This design was run with a modified .lib file in place of the original IHP SG13G2 PDK's. Gate delays, capacitances and power were changed (see the excerpt below), so these are not the results of the original IHP SG13G2. The PDK's .lef, .gds and wire RC files are unchanged.

<file path="src/rtl/fp_mul_sched_if.sv">
// rtl/fp_mul_sched_if.sv - request/response bundle between FP issue logic and the shared multiplier scheduler
interface fp_mul_sched_if #(
  parameter int NREQ = 2,
  parameter int IDW  = 1
);
  logic [NREQ-1:0]    req_valid;
  logic [NREQ-1:0]    req_ready;
  logic [32*NREQ-1:0] req_a;
  logic [32*NREQ-1:0] req_b;
  logic               flush;
  logic               resp_valid;
  logic               resp_ready;
  logic [IDW-1:0]     resp_id;
  logic [31:0]        resp_p;
  logic               resp_nv;
  logic               busy;

  modport master (
    output req_valid, req_a, req_b, flush, resp_ready,
    input  req_ready, resp_valid, resp_id, resp_p, resp_nv, busy
  );

  modport slave (
    input  req_valid, req_a, req_b, flush, resp_ready,
    output req_ready, resp_valid, resp_id, resp_p, resp_nv, busy
  );
endinterface

</file>
<file path="src/rtl/fp_mul_sched.sv">
// rtl/fp_mul_sched.sv - round-robin scheduler sharing one combinational single-precision multiplier
// Combinational IEEE-754 single multiply, round-to-nearest-even.
// Subnormal inputs and underflowing results flush to signed zero.
// A NaN operand is returned unchanged (a before b); inf x exact zero
// yields the fixed default NaN 0x7F80002A.
module fp_mul (
  input  logic [31:0] a,
  input  logic [31:0] b,
  output logic [31:0] p
);
  logic              sign;
  logic [7:0]        ea, eb;
  logic [22:0]       fa, fb;
  logic [47:0]       prod;
  logic [22:0]       mant;
  logic              guard, sticky, round_up;
  logic [23:0]       mant_r;
  logic signed [9:0] exp_s, exp_r;
  logic              nan_a, nan_b, inf_a, inf_b, zero_a, zero_b;

  // Unpack, multiply significands, normalise, round and pick special cases
  always_comb begin
    sign     = a[31] ^ b[31];
    ea       = a[30:23];
    eb       = b[30:23];
    fa       = a[22:0];
    fb       = b[22:0];
    nan_a    = (ea == 8'hFF) && (fa != 23'd0);
    nan_b    = (eb == 8'hFF) && (fb != 23'd0);
    inf_a    = (ea == 8'hFF) && (fa == 23'd0);
    inf_b    = (eb == 8'hFF) && (fb == 23'd0);
    zero_a   = (ea == 8'h00) && (fa == 23'd0);
    zero_b   = (eb == 8'h00) && (fb == 23'd0);
    prod     = {24'd0, 1'b1, fa} * {24'd0, 1'b1, fb};
    mant     = '0;
    guard    = 1'b0;
    sticky   = 1'b0;
    if (prod[47]) begin
      mant   = prod[46:24];
      guard  = prod[23];
      sticky = |prod[22:0];
      exp_s  = $signed({2'b00, ea}) + $signed({2'b00, eb}) - 10'sd126;
    end else begin
      mant   = prod[45:23];
      guard  = prod[22];
      sticky = |prod[21:0];
      exp_s  = $signed({2'b00, ea}) + $signed({2'b00, eb}) - 10'sd127;
    end
    round_up = guard & (sticky | mant[0]);
    mant_r   = {1'b0, mant} + {23'd0, round_up};
    // A rounding carry leaves the fraction all-zero and bumps the exponent
    exp_r    = exp_s + $signed({9'd0, mant_r[23]});
    p        = {sign, exp_r[7:0], mant_r[22:0]};

    if (nan_a) begin
      p = a;
    end else if (nan_b) begin
      p = b;
    end else if ((inf_a && zero_b) || (zero_a && inf_b)) begin
      p = 32'h7F80002A;
    end else if (inf_a || inf_b) begin
      p = {sign, 8'hFF, 23'd0};
    end else if ((ea == 8'h00) || (eb == 8'h00)) begin
      p = {sign, 31'd0};
    end else if (exp_r >= 10'sd255) begin
      p = {sign, 8'hFF, 23'd0};
    end else if (exp_r <= 10'sd0) begin
      p = {sign, 31'd0};
    end
  end
endmodule

module fp_mul_sched #(
  parameter int NREQ = 2,
  parameter int IDW  = 1
) (
  input  logic           clk,
  input  logic           rst_n,
  fp_mul_sched_if.slave  bus
);
  typedef enum logic [1:0] {
    S_IDLE = 2'd0,
    S_EXEC = 2'd1,
    S_RESP = 2'd2
  } state_t;

  state_t          state, state_nxt;
  logic [IDW-1:0]  ptr;
  logic [IDW-1:0]  grant;
  logic [IDW-1:0]  cand;
  logic [IDW-1:0]  id_q;
  logic            any_valid;
  logic            hs;
  logic [NREQ-1:0] ready;
  logic [31:0]     op_a, op_b;
  logic [31:0]     mul_p;
  logic [31:0]     resp_p_q;
  logic            resp_nv_q;
  logic            resp_valid_q;
  logic            nv;

  function automatic logic is_snan(input logic [31:0] x);
    return (x[30:23] == 8'hFF) && (x[22:0] != 23'd0) && !x[22];
  endfunction

  function automatic logic is_inf(input logic [31:0] x);
    return (x[30:23] == 8'hFF) && (x[22:0] == 23'd0);
  endfunction

  function automatic logic is_zero(input logic [31:0] x);
    return (x[30:0] == 31'd0);
  endfunction

  // Round-robin search starting just after the last granted requester
  always_comb begin
    grant     = '0;
    cand      = '0;
    any_valid = 1'b0;
    for (int k = 1; k <= NREQ; k++) begin
      cand = IDW'((int'(ptr) + k) % NREQ);
      if (!any_valid && bus.req_valid[cand]) begin
        any_valid = 1'b1;
        grant     = cand;
      end
    end
  end

  // Accept only in IDLE, never while flush is asserted, one-hot on the grant
  always_comb begin
    ready = '0;
    hs    = (state == S_IDLE) && any_valid && !bus.flush;
    if (hs) begin
      ready[grant] = 1'b1;
    end
  end

  fp_mul u_fp_mul (
    .a (op_a),
    .b (op_b),
    .p (mul_p)
  );

  assign nv = is_snan(op_a) || is_snan(op_b) ||
              (is_inf(op_a) && is_zero(op_b)) ||
              (is_zero(op_a) && is_inf(op_b));

  // FSM state register
  always_ff @(posedge clk or negedge rst_n) begin
    if (!rst_n) begin
      state <= S_IDLE;
    end else begin
      state <= state_nxt;
    end
  end

  // FSM next-state: flush aborts EXEC/RESP and wins over resp_ready
  always_comb begin
    state_nxt = state;
    case (state)
      S_IDLE: begin
        if (hs) begin
          state_nxt = S_EXEC;
        end
      end
      S_EXEC: begin
        state_nxt = bus.flush ? S_IDLE : S_RESP;
      end
      S_RESP: begin
        if (bus.flush || bus.resp_ready) begin
          state_nxt = S_IDLE;
        end
      end
      default: begin
        state_nxt = S_IDLE;
      end
    endcase
  end

  // Operand capture on handshake; pointer moves only when a request is taken
  always_ff @(posedge clk or negedge rst_n) begin
    if (!rst_n) begin
      ptr  <= IDW'(NREQ - 1);
      op_a <= '0;
      op_b <= '0;
      id_q <= '0;
    end else if (hs) begin
      ptr  <= grant;
      op_a <= bus.req_a[int'(grant)*32 +: 32];
      op_b <= bus.req_b[int'(grant)*32 +: 32];
      id_q <= grant;
    end
  end

  // Result register: load from the multiplier in EXEC, release on consume or flush
  always_ff @(posedge clk or negedge rst_n) begin
    if (!rst_n) begin
      resp_p_q     <= '0;
      resp_nv_q    <= 1'b0;
      resp_valid_q <= 1'b0;
    end else if (state == S_EXEC && !bus.flush) begin
      resp_p_q     <= mul_p;
      resp_nv_q    <= nv;
      resp_valid_q <= 1'b1;
    end else if (state == S_RESP && (bus.flush || bus.resp_ready)) begin
      resp_valid_q <= 1'b0;
    end
  end

  assign bus.req_ready  = ready;
  assign bus.resp_valid = resp_valid_q;
  assign bus.resp_id    = id_q;
  assign bus.resp_p     = resp_p_q;
  assign bus.resp_nv    = resp_nv_q;
  assign bus.busy       = (state != S_IDLE);
endmodule

</file>
<file path="src/flat_wrapper.sv">
// flat-port wrapper written by rule: the top's interface ports become plain ports
module fp_mul_sched_flat 
#(
  parameter int NREQ = 2,
  parameter int IDW  = 1
)
  (clk, rst_n, bus_req_valid, bus_req_a, bus_req_b, bus_flush, bus_resp_ready, bus_req_ready, bus_resp_valid, bus_resp_id, bus_resp_p, bus_resp_nv, bus_busy);
  fp_mul_sched_if #(.NREQ(NREQ), .IDW(IDW)) bus_i ();
  input  logic clk;
  input  logic rst_n;
  input wire logic [$bits(bus_i.req_valid)-1:0] bus_req_valid;
  input wire logic [$bits(bus_i.req_a)-1:0] bus_req_a;
  input wire logic [$bits(bus_i.req_b)-1:0] bus_req_b;
  input wire logic [$bits(bus_i.flush)-1:0] bus_flush;
  input wire logic [$bits(bus_i.resp_ready)-1:0] bus_resp_ready;
  output wire logic [$bits(bus_i.req_ready)-1:0] bus_req_ready;
  output wire logic [$bits(bus_i.resp_valid)-1:0] bus_resp_valid;
  output wire logic [$bits(bus_i.resp_id)-1:0] bus_resp_id;
  output wire logic [$bits(bus_i.resp_p)-1:0] bus_resp_p;
  output wire logic [$bits(bus_i.resp_nv)-1:0] bus_resp_nv;
  output wire logic [$bits(bus_i.busy)-1:0] bus_busy;
  assign bus_i.req_valid = bus_req_valid;
  assign bus_i.req_a = bus_req_a;
  assign bus_i.req_b = bus_req_b;
  assign bus_i.flush = bus_flush;
  assign bus_i.resp_ready = bus_resp_ready;
  assign bus_req_ready = bus_i.req_ready;
  assign bus_resp_valid = bus_i.resp_valid;
  assign bus_resp_id = bus_i.resp_id;
  assign bus_resp_p = bus_i.resp_p;
  assign bus_resp_nv = bus_i.resp_nv;
  assign bus_busy = bus_i.busy;
  fp_mul_sched #(.NREQ(NREQ), .IDW(IDW)) u_core (.clk(clk), .rst_n(rst_n), .bus(bus_i));
endmodule
</file>
<file path="config.mk">
export PLATFORM = ihp-sg13g2
export DESIGN_NAME = fp_mul_sched_flat
export DESIGN_NICKNAME = d
export VERILOG_FILES = /design/src/rtl/fp_mul_sched_if.sv /design/src/rtl/fp_mul_sched.sv /design/src/flat_wrapper.sv
export SDC_FILE = /design/constraint.sdc
export NUM_CORES = 2
export LEC_CHECK = 0
export BUFFER_PORTS_ARGS = -buffer_cell sg13g2_buf_1
export CELL_PAD_IN_SITES_DETAIL_PLACEMENT = 1
export CELL_PAD_IN_SITES_GLOBAL_PLACEMENT = 1
export CORE_MARGIN = 20
export CORE_UTILIZATION = 45
export DETAILED_ROUTE_END_ITERATION = 8
export GPL_ROUTABILITY_DRIVEN = 1
export GPL_TIMING_DRIVEN = 0
export LIB_FILES = /design/modified/sg13g2_stdcell_typ_1p20V_25C.lib
export PLACE_DENSITY = 0.77
export SETUP_SLACK_MARGIN = 0.1
export SLEW_MARGIN = 10
export SYNTH_ARGS = -nofsm -noshare
export SYNTH_HDL_FRONTEND = slang
export SYNTH_HIERARCHICAL = 1
export SYNTH_SLANG_ARGS = --single-unit
</file>
<file path="constraint.sdc">
create_clock -name clk -period 5.3 [get_ports clk]
set_clock_uncertainty 0.05 [all_clocks]
set_input_delay 0.53 -clock clk [delete_from_list [all_inputs] [get_ports clk]]
set_output_delay 0.53 -clock clk [all_outputs]
set_load 0.05 [all_outputs]
</file>
<file path="ihp-sg13g2_excerpts/config.mk">
# Excerpt of ihp-sg13g2/config.mk
# The design's config.mk overrides what is set with ?=.
export DONT_USE_CELLS += \
sg13g2_lgcp_1 \
sg13g2_sighold \
sg13g2_slgcp_1 \
sg13g2_dfrbp_2
export CORE_MARGIN ?= 17.5
export PLACE_DENSITY ?= 0.65
export MIN_ROUTING_LAYER    ?= Metal2
export MAX_ROUTING_LAYER    ?= Metal5
</file>
<file path="ihp-sg13g2_excerpts/tech.lef">
# Excerpt of ihp-sg13g2/lef/sg13g2_tech.lef
LAYER Metal2
  TYPE ROUTING ;
  DIRECTION VERTICAL ;
  PITCH 0.48 ;
  WIDTH 0.20 ;
END Metal2
LAYER Metal3
  TYPE ROUTING ;
  DIRECTION HORIZONTAL ;
  PITCH 0.42 ;
  WIDTH 0.20 ;
END Metal3
LAYER Metal4
  TYPE ROUTING ;
  DIRECTION VERTICAL ;
  PITCH 0.48 ;
  WIDTH 0.20 ;
END Metal4
LAYER Metal5
  TYPE ROUTING ;
  DIRECTION HORIZONTAL ;
  PITCH 0.42 ;
  WIDTH 0.20 ;
END Metal5
# Excerpt of ihp-sg13g2/lef/sg13g2_stdcell.lef
SITE CoreSite
  CLASS CORE ;
  SIZE 0.48 BY 3.78 ;
END CoreSite
</file>
<file path="ihp-sg13g2_excerpts/setRC.tcl">
# Excerpt of ihp-sg13g2/setRC.tcl
# Resistance in kohm and capacitance in pF, per um of wire. Final timing uses extracted values instead.
set_layer_rc -layer Metal2 -resistance 2.53519E-03 -capacitance 1.69121E-04
set_layer_rc -layer Metal3 -resistance 1.54329E-03 -capacitance 1.82832E-04
set_layer_rc -layer Metal4 -resistance 6.31424E-04 -capacitance 1.66454E-04
set_layer_rc -layer Metal5 -resistance 6.84051E-04 -capacitance 8.57431E-05
set_wire_rc -signal -resistance 2.07259E-03 -capacitance 1.73072E-04
set_wire_rc -clock -resistance 2.48603E-03 -capacitance 1.44812E-04
</file>
<file path="ihp-sg13g2_excerpts/modified/cells.lib">
/* Modified .lib (not the original IHP SG13G2 values) */
/* An excerpt, not the whole library; the values are the modified ones that the flow read. Cells:
   for some kinds of gate, the type with the most total area after synthesis. It also covers part of
   the worst setup path after layout. Some of that path's arcs have their delay table, with only the
   index points near the path's slews and loads. Where several tables fit an arc's edges, the
   slowest sets its delay; tables that set no delay on this path are left out. The other tables are
   samples, cut to their first index points. Everything else is left out. */
/* /design/modified/sg13g2_stdcell_typ_1p20V_25C.lib (modified) */
library (sg13g2_stdcell_typ_1p20V_25C) {
  delay_model : table_lookup;
  capacitive_load_unit (1,pf);
  leakage_power_unit : "1pW";
  time_unit : "1ns";
  voltage_unit : "1V";
  input_threshold_pct_fall : 50;
  input_threshold_pct_rise : 50;
  nom_voltage : 1.2;
  output_threshold_pct_fall : 50;
  output_threshold_pct_rise : 50;
  slew_lower_threshold_pct_fall : 20;
  slew_lower_threshold_pct_rise : 20;
  slew_upper_threshold_pct_fall : 80;
  slew_upper_threshold_pct_rise : 80;
  power_lut_template (POWER_7x7ds1) {
    variable_1 : input_transition_time;
    variable_2 : total_output_net_capacitance;
  }
  lu_table_template (TIMING_DELAY_7x7ds1) {
    variable_1 : input_net_transition;
    variable_2 : total_output_net_capacitance;
  }
  cell (sg13g2_a21oi_1) {
    area : 9.072;
    cell_leakage_power : 156.833;
    pin (Y) {
      direction : "output";
      function : "!((A1*A2)+B1)";
      timing () {
        related_pin : "A1";
        timing_sense : negative_unate;
        timing_type : combinational;
        cell_rise (TIMING_DELAY_7x7ds1) {
          index_1 ("0.0186, 0.0966, 0.174");
          index_2 ("0.001, 0.0234");
          values ( \
            "0.0384664, 0.146536", \
            "0.0595712, 0.173153", \
            "0.071124, 0.195531" \
          );
        }
      }
    }
    pin (A1) {
      direction : "input";
      capacitance : 0.00298378;
    }
    pin (A2) {
      direction : "input";
      capacitance : 0.003019;
    }
    pin (B1) {
      direction : "input";
      capacitance : 0.00284951;
    }
  }
  cell (sg13g2_and2_1) {
    area : 9.072;
    cell_leakage_power : 103.208;
    pin (X) {
      direction : "output";
      function : "(A*B)";
      timing () {
        related_pin : "A";
        timing_sense : positive_unate;
        timing_type : combinational;
        cell_rise (TIMING_DELAY_7x7ds1) {
          index_1 ("0.0186, 0.0966");
          index_2 ("0.001, 0.0234, 0.039");
          values ( \
            "0.0609937, 0.124275, 0.164482", \
            "0.0906082, 0.154785, 0.194922" \
          );
        }
      }
    }
    pin (A) {
      direction : "input";
      capacitance : 0.0030765;
    }
    pin (B) {
      direction : "input";
      capacitance : 0.00306871;
    }
  }
  cell (sg13g2_buf_1) {
    area : 7.2576;
    cell_leakage_power : 147.825;
    pin (X) {
      direction : "output";
      function : "A";
      timing () {
        related_pin : "A";
        timing_sense : positive_unate;
        timing_type : combinational;
        cell_rise (TIMING_DELAY_7x7ds1) {
          index_1 ("0.0186, 0.0966");
          index_2 ("0.001, 0.0234, 0.039");
          values ( \
            "0.0337966, 0.0784142, 0.108046", \
            "0.0564225, 0.101475, 0.131155" \
          );
        }
      }
    }
    pin (A) {
      direction : "input";
      capacitance : 0.00215022;
    }
  }
  cell (sg13g2_dfrbpq_1) {
    area : 48.9888;
    cell_leakage_power : 612.619;
    pin (Q) {
      direction : "output";
      function : "IQ";
      timing () {
        related_pin : "CLK";
        timing_sense : non_unate;
        timing_type : rising_edge;
        cell_rise (TIMING_DELAY_7x7ds1) {
          index_1 ("0.0186, 0.0966");
          index_2 ("0.001, 0.0234");
          values ( \
            "0.0890978, 0.126287", \
            "0.110513, 0.14803" \
          );
        }
      }
    }
    pin (CLK) {
      direction : "input";
      capacitance : 0.00324053;
    }
    pin (D) {
      direction : "input";
      capacitance : 0.00166096;
    }
    pin (RESET_B) {
      direction : "input";
      capacitance : 0.00595139;
    }
    ff (IQ,IQN) {
      clear : "RESET_B'";
      clocked_on : "CLK";
      next_state : "D";
    }
  }
  cell (sg13g2_inv_1) {
    area : 5.4432;
    cell_leakage_power : 42.2121;
    pin (Y) {
      direction : "output";
      function : "!(A)";
      timing () {
        related_pin : "A";
        timing_sense : negative_unate;
        timing_type : combinational;
        cell_rise (TIMING_DELAY_7x7ds1) {
          index_1 ("0.0186, 0.0966, 0.174");
          index_2 ("0.001, 0.0234, 0.039");
          values ( \
            "0.0141896, 0.0585789, 0.0884145", \
            "0.027485, 0.0878915, 0.118916", \
            "0.0341269, 0.111111, 0.145754" \
          );
        }
      }
    }
    pin (A) {
      direction : "input";
      capacitance : 0.00369901;
    }
  }
  cell (sg13g2_mux2_1) {
    area : 18.144;
    cell_leakage_power : 209.388;
    pin (X) {
      direction : "output";
      function : "(!S*A0)+(S*A1)";
      timing () {
        related_pin : "A1";
        timing_sense : positive_unate;
        timing_type : combinational;
        cell_rise (TIMING_DELAY_7x7ds1) {
          index_1 ("0.0186, 0.0966, 0.174");
          index_2 ("0.001, 0.0234");
          values ( \
            "0.042167, 0.0838937", \
            "0.0609216, 0.103581", \
            "0.0734964, 0.117596" \
          );
        }
      }
    }
    pin (A0) {
      direction : "input";
      capacitance : 0.00375374;
    }
    pin (A1) {
      direction : "input";
      capacitance : 0.00389422;
    }
    pin (S) {
      direction : "input";
      capacitance : 0.00681792;
    }
  }
  cell (sg13g2_nand2_1) {
    area : 7.2576;
    cell_leakage_power : 103.994;
    pin (Y) {
      direction : "output";
      function : "!(A*B)";
      timing () {
        related_pin : "B";
        timing_sense : negative_unate;
        timing_type : combinational;
        cell_fall (TIMING_DELAY_7x7ds1) {
          index_1 ("0.0186, 0.0966, 0.174");
          index_2 ("0.001, 0.0234");
          values ( \
            "0.0298018, 0.108949", \
            "0.0507402, 0.140301", \
            "0.0628755, 0.166905" \
          );
        }
      }
      internal_power () {
        related_pin : "B";
        rise_power (POWER_7x7ds1) {
          index_1 ("0.0186, 0.0966");
          index_2 ("0.001, 0.0234, 0.039");
          values ( \
            "0.00197569, 0.00212513, 0.00210013", \
            "0.00182118, 0.00198725, 0.00199251" \
          );
        }
      }
    }
    pin (A) {
      direction : "input";
      capacitance : 0.00401144;
    }
    pin (B) {
      direction : "input";
      capacitance : 0.00413959;
    }
  }
  cell (sg13g2_nand3_1) {
    area : 9.072;
    pin (Y) {
      direction : "output";
      function : "!(A*B*C)";
      timing () {
        related_pin : "B";
        timing_sense : negative_unate;
        timing_type : combinational;
        cell_fall (TIMING_DELAY_7x7ds1) {
          index_1 ("0.0186, 0.0966, 0.174");
          index_2 ("0.001, 0.0234, 0.039");
          values ( \
            "0.0453176, 0.160347, 0.239397", \
            "0.0674058, 0.189605, 0.269055", \
            "0.0819714, 0.216419, 0.297256" \
          );
        }
      }
    }
    pin (A) {
      direction : "input";
      capacitance : 0.00400288;
    }
    pin (B) {
      direction : "input";
      capacitance : 0.00418319;
    }
    pin (C) {
      direction : "input";
      capacitance : 0.00414105;
    }
  }
  cell (sg13g2_nor2_1) {
    area : 7.2576;
    cell_leakage_power : 85.4112;
    pin (Y) {
      direction : "output";
      function : "!(A+B)";
      timing () {
        related_pin : "A";
        timing_sense : negative_unate;
        timing_type : combinational;
        cell_rise (TIMING_DELAY_7x7ds1) {
          index_1 ("0.0186, 0.0966");
          index_2 ("0.001, 0.0234");
          values ( \
            "0.0385921, 0.159084", \
            "0.0603618, 0.187717" \
          );
        }
      }
    }
    pin (A) {
      direction : "input";
      capacitance : 0.0040441;
    }
    pin (B) {
      direction : "input";
      capacitance : 0.00388235;
    }
  }
  cell (sg13g2_o21ai_1) {
    area : 9.072;
    cell_leakage_power : 88.648;
    pin (Y) {
      direction : "output";
      function : "!((A1+A2)*B1)";
      timing () {
        related_pin : "A2";
        timing_sense : negative_unate;
        timing_type : combinational;
        cell_rise (TIMING_DELAY_7x7ds1) {
          index_1 ("0.0186, 0.0966");
          index_2 ("0.001, 0.0234");
          values ( \
            "0.0421083, 0.155782", \
            "0.0632861, 0.181434" \
          );
        }
      }
      internal_power () {
        related_pin : "B1";
        rise_power (POWER_7x7ds1) {
          index_1 ("0.0186, 0.0966");
          index_2 ("0.001, 0.0234");
          values ( \
            "0.00127734, 0.0016647", \
            "0.00116167, 0.00148667" \
          );
        }
      }
    }
    pin (A1) {
      direction : "input";
      capacitance : 0.00411329;
    }
    pin (A2) {
      direction : "input";
      capacitance : 0.00407553;
    }
    pin (B1) {
      direction : "input";
      capacitance : 0.00391575;
    }
  }
  cell (sg13g2_or2_1) {
    area : 9.072;
    cell_leakage_power : 81.5754;
    pin (X) {
      direction : "output";
      function : "(A+B)";
      timing () {
        related_pin : "A";
        timing_sense : positive_unate;
        timing_type : combinational;
        cell_rise (TIMING_DELAY_7x7ds1) {
          index_1 ("0.0186, 0.0966, 0.174");
          index_2 ("0.001, 0.0234");
          values ( \
            "0.032129, 0.0697344", \
            "0.0533123, 0.091216", \
            "0.0669733, 0.105372" \
          );
        }
      }
    }
    pin (A) {
      direction : "input";
      capacitance : 0.003555;
    }
    pin (B) {
      direction : "input";
      capacitance : 0.00330785;
    }
  }
  cell (sg13g2_xnor2_1) {
    area : 14.5152;
    cell_leakage_power : 204.505;
    pin (Y) {
      direction : "output";
      function : "!(A^B)";
      internal_power () {
        related_pin : "B";
        rise_power (POWER_7x7ds1) {
          index_1 ("0.0186, 0.0966, 0.174");
          index_2 ("0.001, 0.0234");
          values ( \
            "0.00763647, 0.00760474", \
            "0.00731277, 0.00746412", \
            "0.00731813, 0.0074775" \
          );
        }
      }
    }
    pin (A) {
      direction : "input";
      capacitance : 0.00702724;
    }
    pin (B) {
      direction : "input";
      capacitance : 0.00636039;
    }
  }
  cell (sg13g2_xor2_1) {
    area : 14.5152;
    pin (X) {
      direction : "output";
      function : "(A^B)";
      timing () {
        related_pin : "B";
        timing_sense : positive_unate;
        timing_type : combinational;
        when : "!A";
        cell_rise (TIMING_DELAY_7x7ds1) {
          index_1 ("0.0186, 0.0966, 0.174");
          index_2 ("0.001, 0.0234");
          values ( \
            "0.0756074, 0.20538", \
            "0.107238, 0.239204", \
            "0.128743, 0.260786" \
          );
        }
      }
      timing () {
        related_pin : "B";
        timing_sense : non_unate;
        timing_type : combinational;
        cell_rise (TIMING_DELAY_7x7ds1) {
          index_1 ("0.0186, 0.0966");
          index_2 ("0.001, 0.0234");
          values ( \
            "0.050888, 0.184948", \
            "0.0774753, 0.217451" \
          );
        }
      }
    }
    pin (A) {
      direction : "input";
      capacitance : 0.00718159;
    }
    pin (B) {
      direction : "input";
      capacitance : 0.00641951;
    }
  }
}
</file>
Results with the modified .lib:
# The excerpt's cells in the synthesized netlist
synth_cell_usage:
  columns: ["cell", "n", "area_um2"]
  rows:
  - ["xnor2_1", 703, 10204.2]
  - ["nand2_1", 975, 7076.2]
  - ["o21ai_1", 585, 5307.1]
  - ["dfrbpq_1", 102, 4996.9]
  - ["xor2_1", 306, 4441.7]
  - ["a21oi_1", 378, 3429.2]
  - ["nor2_1", 390, 2830.5]
  - ["buf_1", 337, 2445.8]
  - ["mux2_1", 105, 1905.1]
  - ["and2_1", 193, 1750.9]
  - ["nand3_1", 170, 1542.2]
  - ["or2_1", 142, 1288.2]
  - ["inv_1", 119, 647.7]
  - ["other types (27)", 1650, 19905.0]
  - ["all cells", 6155, 67770.6]

# Slew, load and delay along the final worst setup path
# With extracted wires. A load is pins plus wire; the timer also models wire resistance, so a delay can differ from the table's value at that load.
layout_launch:
  kind: "reg2reg"
  launch_clock_arrival_ns: 0.1335
layout_arcs:
  columns: ["cell", "pins", "edge_in_out", "input_wire_delay_ns", "input_transition_ns", "load_cap_pF", "cell_delay_ns", "out_arrival_ns"]
  rows:
  - ["dfrbpq_1", "CLK -> Q", "rise -> rise", 0.0000, 0.0171, 0.0221, 0.1236, 0.2571]
  - ["buf_8", "A -> X", "rise -> rise", 0.0002, 0.0552, 0.0332, 0.0584, 0.3156]
  - ["buf_4", "A -> X", "rise -> rise", 0.0011, 0.0208, 0.0876, 0.0949, 0.4116]
  - ["nand2_1", "B -> Y", "rise -> fall", 0.0008, 0.0697, 0.0221, 0.1240, 0.5364]
  - ["xor2_1", "A -> X", "fall -> rise", 0.0004, 0.1163, 0.0099, 0.1485, 0.6853]
  - ["xnor2_1", "A -> Y", "rise -> rise", 0.0001, 0.1119, 0.0049, 0.1214, 0.8068]
  - ["buf_2", "A -> X", "rise -> rise", 0.0000, 0.0808, 0.0243, 0.0827, 0.8895]
  - ["xor2_1", "B -> X", "rise -> rise", 0.0007, 0.0410, 0.0169, 0.1771, 1.0673]
  - ["xor2_1", "A -> X", "rise -> rise", 0.0004, 0.1694, 0.0155, 0.2198, 1.2876]
  - ["buf_2", "A -> X", "rise -> rise", 0.0004, 0.1610, 0.0322, 0.1102, 1.3982]
  - ["xnor2_1", "A -> Y", "rise -> rise", 0.0011, 0.0527, 0.0123, 0.1354, 1.5347]
  - ["nand4_1", "B -> Y", "rise -> fall", 0.0001, 0.1289, 0.0065, 0.1283, 1.6632]
  - ["[53 not listed]", null, null, null, null, null, null, null]
  - ["buf_1", "A -> X", "rise -> rise", 0.0002, 0.0198, 0.0054, 0.0429, 5.5038]
  - ["buf_1", "A -> X", "rise -> rise", 0.0001, 0.0212, 0.0067, 0.0459, 5.5498]
  - ["buf_2", "A -> X", "rise -> rise", 0.0001, 0.0247, 0.0126, 0.0522, 5.6021]
  - ["buf_2", "A -> X", "rise -> rise", 0.0003, 0.0248, 0.0039, 0.0432, 5.6456]
  - ["buf_2", "A -> X", "rise -> rise", 0.0000, 0.0140, 0.0068, 0.0426, 5.6882]
  - ["buf_2", "A -> X", "rise -> rise", 0.0001, 0.0172, 0.0116, 0.0486, 5.7370]
  - ["buf_8", "A -> X", "rise -> rise", 0.0001, 0.0233, 0.0130, 0.0427, 5.7798]
  - ["nand2_2", "A -> Y", "rise -> fall", 0.0002, 0.0137, 0.0136, 0.0456, 5.8256]
  - ["xor2_1", "B -> X", "fall -> rise", 0.0003, 0.0683, 0.0078, 0.1094, 5.9353]
  - ["nand3_1", "B -> Y", "rise -> fall", 0.0001, 0.0956, 0.0059, 0.0938, 6.0292]
  - ["o21ai_1", "A2 -> Y", "fall -> rise", 0.0001, 0.0657, 0.0122, 0.1128, 6.1421]
  - ["mux2_1", "A1 -> X", "rise -> rise", 0.0002, 0.1101, 0.0056, 0.0718, 6.2142]
layout_path_end:
  arrival_ns: 6.2142
  t_required_ns: 5.3399
  setup_slack_ns: -0.8744

Results with the modified .lib:
==> flow_metrics.tcl <==
set metrics [dict create \
    route.detailed.drc 0 \
    cp.arrival_ns 6.21 \
    cp_common_cell "buf_2" \
    drt_iter0_markers 6650 \
    ys_seq_elements 102 \
    grt-ovfl-total 0 \
    period_needed_ns 6.17 \
    tightest_slew_ns 0.798 \
    gp_congestion 0.587 \
    cts_buffers 17 \
    critical_path.max_stage_delay_ns 0.35 \
    synthToLayoutAreaGrowth_pct 30.5 \
    path_max_fanout 8 \
    syn_nets 6289 \
    grt_use_total 0.198 \
    end_kind "flip-flop" \
    ys_seq_area_frac 0.0737 \
    synth.avg_cell_area_um2 11.0 \
    yosysWarningCount 5 \
    cts_hold_buf 0 \
    tap_cells 0 \
    syn_area_um2 67800 \
    yosysTopAreaCellShare 0.151 \
    status "finished, violations left" \
    layout_setup_ws_ns -0.874 \
    fp-row-count 101 \
    max_freq_ghz 0.162 \
    synth_top_area_cell "xnor2_1" \
    portBuffers 171 \
    grt_pass1_vias 51000 \
    clock-sinks 102 \
    wl_metal2_um 133000 \
    vias 59000 \
    grt_pass1_wl_um 414000 \
    hold_path.class "reg -> reg" \
    rsz0062_at_grt "true" \
    maxCapViolations 0 \
    tritoncts "built" \
    whs_ns 0.127 \
    layout-drive-gt1-share 0.175 \
    grt_max_degree 17 \
    start_util 0.458 \
    synth-main-ff-cell "dfrbpq_1" \
    timing.final.hold_violations 0 \
    viasPerCell 7.41 \
    slowest_stage "a221oi_1" \
    clk_pin_slew_worst_paths_ns 0.02 \
    wl_per_cell_um 41.0 \
    die_w_um 428 \
    register_area_um2 5050 \
    stdcell_count 7969 \
    finalCritPeriodShare 1.16 \
    r2r_slack_ns -0.87 \
    crit_required_ns 5.34 \
    antenna_found_initial 0 \
    synth_cell_types 40 \
    start_kind "flip-flop" \
    clock_latency_ns 0.15 \
    drv_fanout 1 \
    wl_metal4_um 60500 \
    first_pass_iters 6 \
    ant_nets 0 \
    wirelength_um 327000 \
    clock-root-buffer "buf_16" \
    synth_most_common_cell "nand2_1" \
    synthTopCellsByCount "nand2_1, xnor2_1, o21ai_1" \
    synth.area.top_cells "xnor2_1, nand2_1, o21ai_1" \
    dieHeight_um 428 \
    slew_headroom 0.682 \
    nNetsFinal 8094 \
    die_area_um2 183000 \
    fill_cells 11500 \
    cts_buffer_depth 2 \
    violations "max-fanout violations, negative setup slack" \
    finalMaxSlewViolations 0 \
    core_area_um2 148000 \
    place_hpwl_um 219000 \
    dp.cells 6684 \
    multi_input_area_um2 56100 \
    final-setup-viol-count 31 \
    ios 172 \
    wl_metal3_um 127000 \
    postSynthCellCount 6155 \
    worst-setup-path-type "reg -> reg" \
    htreeDepth 4 \
]
-- area by class of cell --
type	count	area share
sequential	102	0.0571
clock buffer	27	0.0104
inverter	122	0.00779
buffer	634	0.0924
multi-input combinational	5297	0.635
antenna	1	0.0000615
timing repair buffer	1786	0.198
-- sequential cells by signal, summed over array words and instances (netlist names) --
name                   count
u_core/ptr                 1
u_core/op_b               32
u_core/state               2
u_core/bus.resp_p         32
u_core/bus.resp_id         1
u_core/bus.resp_valid      1
u_core/bus.resp_nv         1
u_core/op_a               32
-- cells by family after synthesis --
| kind of cell | synth area share |
|---|---|
| compound gates | 0.223 |
| xor+xnor | 0.216 |
| buf+inv | 0.115 |
| flops | 0.0737 |
| mux | 0.0281 |
| simple gates | 0.344 |
-- placed cells by master, fill, tap and decap left out, types with 186 or more instances in the layout --
cell and count:
a21oi_1 324, a22oi_1 262, and2_1 186, buf_1 1361, buf_2 548, buf_4 231
buf_8 255, nand2_1 922, nor2_1 356, o21ai_1 585, xnor2_1 703, xor2_1 306
-- final timing paths --
path / startpoint / to / cells after the start
worst min register to register: u_core/bus.resp_p[11] / u_core/bus.resp_p[11] / 1
worst max register to register: u_core/op_b[5] / u_core/bus.resp_p[18] / 76
worst max-delay path: u_core/op_b[5] / u_core/bus.resp_p[18] / 76
worst min-delay path: u_core/bus.resp_p[11] / u_core/bus.resp_p[11] / 1
min in group asynchronous: rst_n / u_core/op_a[18] / 3
max in group asynchronous: rst_n / u_core/op_a[29] / 6
-- metrics by stage --
step	instance area (µm²)	worst slack [ns]	TNS, ns	utilization
2_1_floorplan	67800	0.724	0	-
5_1_grt	88400	-1.04	-25.27	0.597
3_3_place_gp	69000	-1.57	-46.73	0.466
6_report	88500	-0.874	-19.80	0.597
4_1_cts	84000	-0.0505	-0.0505	0.568
3_5_place_dp	71600	-2.73	-80.68	0.484
-- routing by layer --
| layer | GRT usage | part of all wire | vias up |
|---|---|---|---|
| Metal3 | 0.292 | 0.39 | 6057 |
| Metal4 | 0.0600 | 0.19 | 528 |
| Metal2 | 0.449 | 0.41 | 27800 |
| Metal5 | 0.0114 | 0.021 | - |
| Metal1 | - | - | 24600 |
-- critical path: cells and delay by family, from the launching register on --
family                    cells  cell delay [ns]
buffers and inverters        49             2.76
xor gates and xnor gates      9             1.29
and+or+nand+nor              10             0.98
AOI/OAI and AO/OA             6             0.77
muxes                         2             0.14
DFF                           1             0.12
-- repair_timing --
action                     CTS  global route
pin swaps                  463           291
setup buffers              963           293
setup endpoints to repair   31            31
gates resized for setup    757           376
Power is left out: the tool's default activity adds up to more than one toggle a clock period on the data nets, which glitch-free logic cannot reach.
